`src/rtl/spi_slave_rx_multi.sv`:
```
// spi_slave_rx_multi
//   SPI slave receiver with 1/2/4 MOSI lanes and P_WORD_W-bit word assembly.
//   It oversamples the SPI pins in the clk domain and delivers words on a
//   valid/ready stream together with frame and error status.
//   Build option: define SPI_RX_FIFO_EN to put a P_FIFO_DEPTH-entry FIFO in
//   front of m_*. With the macro undefined, a single holding register is used.
// Ports
//   clk, rst_n     system clock (>= 4x SCLK), asynchronous active-low reset
//   spi_sclk       SPI clock (async)
//   spi_cs_n       SPI chip select, active low (async)
//   spi_mosi       P_LANES data lanes (async)
//   m_data/m_valid received word stream; a word is taken when m_valid & m_ready
//   m_ready        downstream ready
//   frame_active   synchronised chip select is asserted
//   frame_end      1-clk pulse when the synchronised chip select deasserts
//   partial_err    sticky: frame closed mid-word; cleared at the next frame start
//   overrun        sticky: a word was dropped because storage was full
//   word_cnt       words completed in the current frame
module spi_slave_rx_multi #(
  parameter int unsigned P_LANES      = 1,
  parameter int unsigned P_WORD_W     = 8,
  parameter int unsigned P_CPOL       = 0,
  parameter int unsigned P_CPHA       = 0,
  parameter int unsigned P_MSB_FIRST  = 1,
  parameter int unsigned P_SYNC       = 2,
  parameter int unsigned P_FIFO_DEPTH = 16
) (
  input  logic                clk,
  input  logic                rst_n,
  input  logic                spi_sclk,
  input  logic                spi_cs_n,
  input  logic [P_LANES-1:0]  spi_mosi,
  output logic [P_WORD_W-1:0] m_data,
  output logic                m_valid,
  input  logic                m_ready,
  output logic                frame_active,
  output logic                frame_end,
  output logic                partial_err,
  output logic                overrun,
  output logic [15:0]         word_cnt
);

  localparam int unsigned    BCW         = $clog2(P_WORD_W + 1);
  localparam logic [BCW-1:0] LAST_CNT    = BCW'(P_WORD_W - P_LANES);
  localparam logic [BCW-1:0] LANE_INC    = BCW'(P_LANES);
  localparam logic           CPOL_B      = 1'(P_CPOL);
  localparam logic           SAMPLE_RISE = (P_CPOL == P_CPHA);

  if ((P_LANES != 1 && P_LANES != 2 && P_LANES != 4) || (P_WORD_W % P_LANES) != 0 ||
      P_WORD_W < 8 || P_WORD_W > 32 || P_SYNC < 2 ||
      P_FIFO_DEPTH < 2 || (P_FIFO_DEPTH & (P_FIFO_DEPTH - 1)) != 0) begin : g_bad_param
    $error("spi_slave_rx_multi: illegal parameter combination");
  end

  typedef enum logic {ST_IDLE, ST_SHIFT} state_t;

  // ---------------- input synchronisers ----------------
  logic [P_SYNC-1:0]              sclk_sync;
  logic [P_SYNC-1:0]              cs_sync;
  logic [P_SYNC-1:0][P_LANES-1:0] mosi_sync;

  always_ff @(posedge clk or negedge rst_n) begin
    if (!rst_n) begin
      sclk_sync <= {P_SYNC{CPOL_B}};
      cs_sync   <= '1;
      mosi_sync <= '0;
    end else begin
      sclk_sync <= {sclk_sync[P_SYNC-2:0], spi_sclk};
      cs_sync   <= {cs_sync[P_SYNC-2:0], spi_cs_n};
      mosi_sync <= {mosi_sync[P_SYNC-2:0], spi_mosi};
    end
  end

  // Edges are seen between the last two stages; the data lanes are taken from
  // the last stage, i.e. the value present just before the sampling edge.
  logic               sclk_rise, sclk_fall, sample_edge, cs_fall, cs_rise;
  logic [P_LANES-1:0] lanes;

  assign sclk_rise   =  sclk_sync[P_SYNC-2] & ~sclk_sync[P_SYNC-1];
  assign sclk_fall   = ~sclk_sync[P_SYNC-2] &  sclk_sync[P_SYNC-1];
  assign sample_edge = SAMPLE_RISE ? sclk_rise : sclk_fall;
  assign cs_fall     = ~cs_sync[P_SYNC-2] &  cs_sync[P_SYNC-1];
  assign cs_rise     =  cs_sync[P_SYNC-2] & ~cs_sync[P_SYNC-1];
  assign lanes       = mosi_sync[P_SYNC-1];

  // ---------------- word assembler ----------------
  logic [P_WORD_W-1:0] shift_q, shift_nxt;

  always_comb begin
    if (P_MSB_FIRST != 0) shift_nxt = {shift_q[P_WORD_W-P_LANES-1:0], lanes};
    else                  shift_nxt = {lanes, shift_q[P_WORD_W-1:P_LANES]};
  end

  // ---------------- frame FSM ----------------
  state_t         state, state_nxt;
  logic [BCW-1:0] bit_cnt, bit_cnt_nxt, cnt_adv;
  logic           do_start, do_shift, do_word, do_close, set_partial;

  always_ff @(posedge clk or negedge rst_n) begin
    if (!rst_n) state <= ST_IDLE;
    else        state <= state_nxt;
  end

  // A final sample edge coinciding with CS rise completes the word before the
  // frame closes, so the error check looks at the count after this clk's shift.
  always_comb begin
    state_nxt   = state;
    do_start    = 1'b0;
    do_shift    = 1'b0;
    do_word     = 1'b0;
    do_close    = 1'b0;
    set_partial = 1'b0;
    cnt_adv     = bit_cnt;
    bit_cnt_nxt = bit_cnt;
    case (state)
      ST_IDLE: begin
        if (cs_fall) begin
          state_nxt   = ST_SHIFT;
          do_start    = 1'b1;
          bit_cnt_nxt = '0;
        end
      end
      ST_SHIFT: begin
        if (sample_edge) begin
          do_shift = 1'b1;
          if (bit_cnt == LAST_CNT) begin
            do_word = 1'b1;
            cnt_adv = '0;
          end else begin
            cnt_adv = bit_cnt + LANE_INC;
          end
        end
        bit_cnt_nxt = cnt_adv;
        if (cs_rise) begin
          state_nxt   = ST_IDLE;
          do_close    = 1'b1;
          set_partial = (cnt_adv != '0);
          bit_cnt_nxt = '0;
        end
      end
      default: state_nxt = ST_IDLE;
    endcase
  end

  assign frame_active = (state == ST_SHIFT);

  logic word_done;
  logic store_full;

  always_ff @(posedge clk or negedge rst_n) begin
    if (!rst_n) begin
      bit_cnt     <= '0;
      shift_q     <= '0;
      word_done   <= 1'b0;
      frame_end   <= 1'b0;
      word_cnt    <= '0;
      partial_err <= 1'b0;
      overrun     <= 1'b0;
    end else begin
      bit_cnt   <= bit_cnt_nxt;
      word_done <= do_word;
      frame_end <= do_close;
      if (do_shift) shift_q <= shift_nxt;
      if (do_start)     word_cnt <= '0;
      else if (do_word) word_cnt <= word_cnt + 16'd1;
      if (do_start)         partial_err <= 1'b0;
      else if (set_partial) partial_err <= 1'b1;
      if (do_start)                      overrun <= 1'b0;
      else if (word_done && store_full)  overrun <= 1'b1;
    end
  end

  // ---------------- output storage ----------------
`ifdef SPI_RX_FIFO_EN
  localparam int unsigned AW = $clog2(P_FIFO_DEPTH);

  logic [P_WORD_W-1:0] fifo_mem [P_FIFO_DEPTH];
  logic [AW-1:0]       wr_ptr, rd_ptr;
  logic [AW:0]         fifo_cnt, remain;
  logic                push, pop;

  assign store_full = (fifo_cnt == (AW+1)'(P_FIFO_DEPTH));
  assign push       = word_done & ~store_full;
  assign pop        = m_valid & m_ready;
  assign remain     = fifo_cnt - (AW+1)'(pop);

  always_ff @(posedge clk) begin
    if (push) fifo_mem[wr_ptr] <= shift_q;
  end

  // m_* is a registered copy of the head entry, refreshed from the post-pop
  // pointer; it only reloads when an entry remains, so it is stable while held.
  always_ff @(posedge clk or negedge rst_n) begin
    if (!rst_n) begin
      wr_ptr   <= '0;
      rd_ptr   <= '0;
      fifo_cnt <= '0;
      m_valid  <= 1'b0;
      m_data   <= '0;
    end else begin
      if (push) wr_ptr <= wr_ptr + AW'(1);
      if (pop)  rd_ptr <= rd_ptr + AW'(1);
      fifo_cnt <= remain + (AW+1)'(push);
      m_valid  <= (remain != '0);
      if (remain != '0) m_data <= fifo_mem[rd_ptr + AW'(pop)];
    end
  end
`else
  assign store_full = m_valid;

  always_ff @(posedge clk or negedge rst_n) begin
    if (!rst_n) begin
      m_valid <= 1'b0;
      m_data  <= '0;
    end else if (word_done && !m_valid) begin
      m_valid <= 1'b1;
      m_data  <= shift_q;
    end else if (m_valid && m_ready) begin
      m_valid <= 1'b0;
    end
  end
`endif

endmodule
```
`config.mk`:
```
export PLATFORM = ihp-sg13g2
export DESIGN_NAME = spi_slave_rx_multi
export DESIGN_NICKNAME = d
export VERILOG_FILES = /design/src/rtl/spi_slave_rx_multi.sv
export SDC_FILE = /design/constraint.sdc
export NUM_CORES = 1
export LEC_CHECK = 0
export ABC_AREA = 1
export BUFFER_PORTS_ARGS = -buffer_cell sg13g2_buf_2
export CAP_MARGIN = 30
export CORE_MARGIN = 18
export CORE_UTILIZATION = 35
export CTS_BUF_LIST = sg13g2_buf_16
export DETAILED_ROUTE_END_ITERATION = 6
export HOLD_SLACK_MARGIN = 0.1
export SYNTH_ARGS = -nofsm -noshare
export SYNTH_HDL_FRONTEND = slang
export SYNTH_SLANG_ARGS = --single-unit
export TNS_END_PERCENT = 50
```
`constraint.sdc`:
```
create_clock -name clk -period 1.6 [get_ports clk]
set_clock_uncertainty 0.05 [all_clocks]
set_input_delay 0.24 -clock clk [delete_from_list [all_inputs] [get_ports clk]]
set_output_delay 0.24 -clock clk [all_outputs]
set_load 0.01 [all_outputs]
```
Word-level counts from Yosys, hierarchy flattened
Index checks and enable logic that the tools add are counted.
W data, S select, Z words.

cells by class
  multiplexer cells = 27
  shifts and indexed selects = 0
  $lt $le $gt $ge = 0
  bitwise logic cells = 7
  add/sub/neg operators = 2
  multipliers = 0
  equality and inequality tests = 2
  reductions and logical operators = 9
  div/mod/pow operators = 0

operators with widths
  cell                     count
  $mux W16                 2
  $mux W4                  5
  $mux W1                  18
  $add A16 B1 Y16 const B  1
  $pmux W4 S2              1
  $reduce_bool A2 Y1       4
  $add A4 B1 Y4 const B    1
  $eq A4 B3 Y1 const B     1
  $not A1 Y1               4
  $reduce_bool A4 Y1       1
  $and A1 B1 Y1            3
  $logic_and A1 B1 Y1      3
  $ne A2 B2 Y1 const B     1
  $pmux W1 S2              1
  $logic_not A1 Y1         1

word-level totals
  memories kept = 0
  bits in latches = 0
  register bits = 48
  output and inout port bits = 29
  bits of input ports = 6
  memory bits (read-only) = 0
  logic and storage cells = 61
  memory bits (writable) = 0

Logic depth before layout (Yosys ltp)
Gate-level depths: netlist of the first run.

  depth in word-level cells = 9
  gate-level depth with buffers = 11
  gate-level depth less buffers = 11

Least setup slack after synthesis of the first run
OpenSTA, ideal clock, no wires.

  kind = reg2reg
  start = register sclk_sync[1]
  end = register word_cnt[15]
  setup slack = 0.308 ns
  data required time = 1.432 ns
  cell stages (with the launch flop) = 10
  path buffers = 0
  arrival = 1.125 ns
  setup time = 0.118 ns
  period minus slack after synthesis = 1.292 ns
  cell sequence = dfrbpq_1 -> inv_2 -> nand3_1 -> nor4_2 -> nand4_1 -> nor3_2 -> nand2_2 -> nor2b_2 -> nand3_1 -> nor2b_1

between the ends
  cells in the longest elaborated chain, start to end = 5

RTL lines
  what                          line  RTL
  start, declared               58    logic [P_SYNC-1:0] sclk_sync;
  start signal, assigned        64    sclk_sync <= {P_SYNC{CPOL_B}};
  start signal, assigned        68    sclk_sync <= {sclk_sync[P_SYNC-2:0], spi_sclk};
  $not A1 Y1                    79    assign sclk_rise = sclk_sync[P_SYNC-2] & ~sclk_sync[P_SYNC-1];
  $and A1 B1 Y1                 79
  $mux W1                       124   if (sample_edge) begin
  $mux W1                       115   case (state)
  via do_word                   97    logic do_start, do_shift, do_word, do_close, set_partial;
  $reduce_bool A2 Y1 (no line)  --
  end signal, assigned          165   else if (do_word) word_cnt <= word_cnt + 16'd1;
  end, declared                 40    output logic [15:0] word_cnt

The timed path passes the listed nets, and every way through them passes these cells.
A chain may end at the register's enable or synchronous reset.

Final worst setup path of the first run
  start = register state, in the netlist frame_active
  end = register word_cnt[15]

between the ends
  cells in the longest elaborated chain, start to end = 2
  elaborated cells on any way between the ends = 4
  those cells by class = mux (3); reduce/logical (1)

RTL lines
  what                          line  RTL
  start, declared               95    state_t state, state_nxt;
  start signal, assigned        101   else state <= state_nxt;
  $mux W1                       115
  via do_word                   97
  $reduce_bool A2 Y1 (no line)  --

The timed path passes the listed nets, and every way through them passes these cells.

==> results of run 1 <==
worst max path at each step:
stage	slack (ps)	endpoint	startpoint	cells past startpoint
finish	200	word_cnt[15]	frame_active	8
global route	50	word_cnt[14]	frame_active	8
CTS	140	word_cnt[14]	sclk_sync[0]	9
detailed placement	140	word_cnt[14]	sclk_sync[0]	9
global placement	160	word_cnt[14]	sclk_sync[0]	9
floorplan	310	word_cnt[15]	sclk_sync[1]	9
kinds of logic after synthesis:
group | after synthesis | synth area share [%]
compound gates | 30 | 7.46
xor+xnor | 2 | 0.795
buf+inv | 37 | 5.72
flops | 48 | 64.4
mux | 1 | 0.497
simple gates | 91 | 21.1
per-stage QoR:
stage,setup slack (ps),area (µm²),util [%],hold slack [ps]
after global placement,156,4060,40.6,134
final,199,4530,45.3,135
after detailed placement,142,4060,40.6,136
after floorplan,308,3650,-,134
after CTS,137,4470,44.7,108
after global routing,54.6,4530,45.3,117
cells in the final DEF (no fill, tap or decap), drive strengths merged:
| master | count |
|---|---|
| buf | 61 |
| dfrbpq | 48 |
| inv | 34 |
| nand2 | 30 |
| o21ai | 24 |
| nor2 | 21 |
| nor3 | 18 |
| a21oi | 6 |
| nor2b | 6 |
| nand3 | 5 |
| nand2b | 4 |
| nand4 | 3 |
| xnor2 | 2 |
| dlygate4sd3 | 2 |
| nor4 | 2 |
| and2 | 1 |
| nand3b | 1 |
| mux2 | 1 |
per-layer routing:
layer	share of wire [%]	global-route usage [%]	up-vias
Metal3	43	6.77	12
Metal2	56	11.5	673
Metal1	-	-	835
Metal5	0	0	-
Metal4	1.0	0	0
timing repair:
item                                    4_1_cts  5_1_grt
hold endpoints to repair                      0        2
endpoints found under the setup margin        0        2
hold buffers                                  0        2
setup buffers                                 0        2
resized for setup                             0        1
registers in the layout, indices dropped and copies added, names as in the netlist:
name / flops
mosi_sync: 1
shift_q: 8
overrun: 1
bit_cnt: 4
word_cnt: 16
frame_active: 1
word_done: 1
sclk_sync: 2
cs_sync: 2
frame_end: 1
partial_err: 1
lanes: 1
m_data: 8
m_valid: 1
power groups by stage:
stage	Combinational (mW)	Clock, mW	Sequential, mW
4_1_cts	0.142	1.18	1.77
6_report	0.145	1.15	1.77
5_1_grt	0.166	1.22	1.78
3_3_place_gp	0.137	0	1.78
2_1_floorplan	0.0812	0	1.78
3_5_place_dp	0.140	0	1.78
cell type report:
type | count | area (µm²) | area share [%]
Multi-Input combinational cell | 124 | 1100 | 24.2
Inverter | 34 | 187 | 4.13
Clock buffer | 9 | 408 | 9.01
Timing Repair Buffer | 54 | 484 | 10.7
Sequential cell | 48 | 2350 | 51.9
critical path: stages (launching register included):
cell and delay (ps):
dfrbpq_1 230, nand2b_1 120, nor4_2 160, nand4_1 200, nor3_2 180, nand2_2 80
nor2b_2 100, nand3_1 80, nor2b_1 80
==> reports/metrics.cfg, run 1 <==
[run_status]
run_status=finished, final reports clean

[cells_and_area]
nFillCells=590
diodes=0
area_growth_pct=24.1
nets=277
drive_gt1_share_pct=19.7
final_cells=269

[placed_design]
port_buffers=34
dp_hpwl_um=4560
placed_cells=256
gp_congestion=0.466

[die]
die_x_um=138
num_tap_cells=0
ios=35
num_rows=26
start_util_pct=36.5
die_area_mm2=0.0191
die_h_um=138
core_area_mm2=0.0100

[logic_synthesis]
synth_top_cell_area_share_pct=64.4
ys_ff_latch=48
synth_ff_type=dfrbpq_1
yosys.area.top_type=dfrbpq_1
synth_most_common_cell=dfrbpq_1
synth_area_per_cell_um2=17.5
synth.area.top_cells=dfrbpq_1 (64%), o21ai_1 (6.0%), nand2_1 (5.8%), inv_1 (4.9%), nor3_1 (4.2%)
ys_types=22
synthCells=209
seq_area_frac_synth_pct=64.4
syn_area_mm2=0.00365
syn_nets=215
yosys_warnings=1
synth_common_cells=dfrbpq_1 (48), inv_1 (33), nand2_1 (29)

[clock_network]
cts_buffers=9
htree_levels=3
cts_tree=done
clock_latency_ps=160
clk_pin_slew_ps=20
cts_buffer_depth=2
root_buffer=buf_16
clock_sinks=48

[worst_setup_path]
regToRegSetupSlack_ps=200
crit_path_end_kind=flip-flop
required_ps=1600
startpoint_type=flip-flop
rr_endpoint=word_cnt[15]
cp_max_fo=6
crit_arrival_ps=1400
criticalPathCategory=flip-flop to flip-flop
timing.rr.start=frame_active
reg2reg_depth=8

[routing]
wire_per_inst_um=21.6
drtAntennaViolNets=0
drt_iter0_drc=78
drc=0
wl_metal2_um=3270
wirelength_um=5820
firstDrtPassIters=4
dr_total_vias=1520
viasPerCell=5.65
wl_metal3_um=2480
wl_metal4_um=61

[pwr]
totalPowerFinal_mw=3.07
switching_share_pct=14.9
p_sw_mw=0.457
pwr-share-comb_pct=4.7
ir_drop_uv=4040
p_seq_share_pct=57.7
p_int_mw=2.61
power.share.clock_pct=37.6
p_leak_nw=370
powerDensity_mw_per_mm2=677

[sta]
tns_ps=0
hold_viol=0
finalSetupViolCount=0
slew_viol_final=0
relSlewSlack_pct=87.8
fin_crit_ps=1400
fmax_ghz=0.714
tightest_slew_ps=306
drv_fanout=0
rsz0062_at_grt=no
fin_crit_sh_pct=87.6

[grt]
grt-ovfl-total=0
grt_max_degree=9
grt_first_pass_wirelength_um=9500
grt_pass1_vias=1576
antenna_found_initial=0
grt_usage_pct=4.41

[hold_path]
holdPathEnd=cs_sync[0]
min_path_cells=2
hp-start=spi_cs_n
hold_class=input pin to flip-flop

[job]
cap_violations=0

Note: power is estimated with default switching activity, not from simulation.
==> inputs of run 2 (changes only) <==
--- a/config.mk
+++ b/config.mk
@@ -9,10 +9,11 @@
 export BUFFER_PORTS_ARGS = -buffer_cell sg13g2_buf_2
 export CAP_MARGIN = 30
 export CORE_MARGIN = 18
-export CORE_UTILIZATION = 35
+export CORE_UTILIZATION = 50
 export CTS_BUF_LIST = sg13g2_buf_16
 export DETAILED_ROUTE_END_ITERATION = 6
 export HOLD_SLACK_MARGIN = 0.1
+export PLACE_DENSITY = 0.74
 export SYNTH_ARGS = -nofsm -noshare
 export SYNTH_HDL_FRONTEND = slang
 export SYNTH_SLANG_ARGS = --single-unit
==> constraint.sdc (replaced) <==
create_clock -name clk -period 1.81 [get_ports clk]
set_clock_uncertainty 0.05 [all_clocks]
set_input_delay 0.2715 -clock clk [delete_from_list [all_inputs] [get_ports clk]]
set_output_delay 0.2715 -clock clk [all_outputs]
set_load 0.01 [all_outputs]
==> run 2 against run 1 <==
  * Total power down 12%
  * Routed wire length down 3.4%
  * Count of clock-buffer cells in the layout unchanged
  * Design area down 1.8%
  * Sequential cell count unchanged
  * Final cell count down 2.2%
  * Global-route usage up 1.3 points
  * Largest cell class unchanged
==> reports/metrics.cfg, run 2 (synthesized netlist as in run 1, its figures left out) <==
[cells_and_area]
multi_input_comb_area_mm2=0.00109
nFillCells=365
largest-register=word_cnt
register_area_mm2=0.00235
drive_gt1_share_pct=18.3
final_common_cell=dfrbpq_1
nets=271
final_core_util_pct=62.9
diodes=0
layout_common_cells=dfrbpq_1 (48), buf_2 (34), inv_1 (33)
largest_reg_flops=16
top_regs=word_cnt: 16 flops, m_data: 8 flops, shift_q: 8 flops
area_growth_pct=21.8

[grt]
grt_max_degree=9
grt_pass1_vias=1535
grt_first_pass_wirelength_um=9290
grt-ovfl-total=0
antenna_found_initial=0
grt_usage_pct=5.75

[worst_setup_path]
critPathBufInv=0
required_ps=1800
cp.depth=8
criticalPathCategory=flip-flop to flip-flop
timing.rr.start=bit_cnt[0]
critPathSlowestCell=nand4_1
rr_endpoint=word_cnt[15]
startpoint=bit_cnt[0]
slowest_delay_ps=220
regToRegSetupSlack_ps=300
crit_path_end_kind=flip-flop
cp-endpoint=word_cnt[15]
cpMostUsedCell=nand3_1
crit_arrival_ps=1500
cpLargestDelayFamily=simple AND/OR/NAND/NOR gates
startpoint_type=flip-flop
cp_max_fo=5
reg2reg_depth=8
crit_chain=nand3_1, nor4_2, nand4_1, nor3_2, nand2_2, nor2b_2, nand3_1, nor2b_1

[die]
die_h_um=121
ios=35
die_x_um=121
start_util_pct=51.7
num_tap_cells=0
num_rows=22
die_area_mm2=0.0147
core_area_mm2=0.00707

[sta]
hold_viol=0
tightest_slew_ps=466
tns_ps=0
slew_viol_final=0
fmax_ghz=0.662
fin_crit_sh_pct=83.4
fin_crit_ps=1510
finalSetupViolCount=0
drv_fanout=0
rsz0062_at_grt=no
relSlewSlack_pct=81.4

[pwr]
totalPowerFinal_mw=2.70
powerDensity_mw_per_mm2=607
p_leak_nw=190
ir_drop_uv=2910

[placed_design]
gp_congestion=0.456
port_buffers=34
dp_hpwl_um=4320

[routing]
viasPerCell=5.65
wire_per_inst_um=21.4
wirelength_um=5620
drtAntennaViolNets=0
drc=0
dr_total_vias=1487
drt_iter0_drc=22
firstDrtPassIters=3

[hold_path]
hold_class=flip-flop to flip-flop

[clock_network]
clock_sinks=48
cts_buffer_depth=2
cts_buffers=9
cts_hold_buf=0
cts_setup_buffers=0
htree_levels=3
clk_pin_slew_ps=20
cts_tree=done
root_buffer=buf_16
clock_latency_ps=160
ctsResizeCount=0

[job]
cap_violations=0

[run_status]
run_status=finished, final reports clean

==> run 2: cell count changes in the layout (fill, tap and decap cells not counted) <==
cell	before	now
buf_2	37	34
buf_4	1	0
dlygate4sd3_1	2	0
nor3_1	16	17
nor3_2	2	1
==> run 2: where the power goes <==
part	internal (mW)	total [mW]	switching, mW
sequential	1.54	1.56	0.0243
clock	0.721	1.02	0.297
combinational	0.0420	0.121	0.0786
total	2.30	2.70	0.400
==> run 2: worst min path at each step <==
stage                    to  depth (start not counted)    startpoint  slack [ps]
5_1_grt        mosi_sync[0]                          1      spi_mosi         130
3_5_place_dp          lanes                          0  mosi_sync[0]         140
3_3_place_gp          lanes                          0  mosi_sync[0]         130
4_1_cts        mosi_sync[0]                          1      spi_mosi         130
2_1_floorplan         lanes                          0  mosi_sync[0]         130
6_report              lanes                          0  mosi_sync[0]         140
==> run 2: area by class of cell <==
type                    count  share of cell area (%)
clock buffers               9                    9.18
inverters                  34                    4.20
multi-input cells         124                    24.5
flip-flops and latches     48                    52.9
repair buffers             48                    9.22
==> run 2: metrics by stage <==
step | area (µm²) | cells | setup WS, ps | hold WS (ps)
floorplan | 3650 | 209 | 518 | 134
global placement | 4040 | 254 | 396 | 134
detailed placement | 4040 | 254 | 300 | 136
CTS | 4450 | 263 | 288 | 134
global route | 4450 | 263 | 135 | 132
finish | 4450 | 263 | 300 | 142
==> run 2: per-layer routing <==
layer	share of wire [%]	wire length, µm	GRT usage [%]
Metal2	55	3100	14.7
Metal3	44	2480	8.93
Metal4	0.68	38	0.0651
Metal5	0	0	0
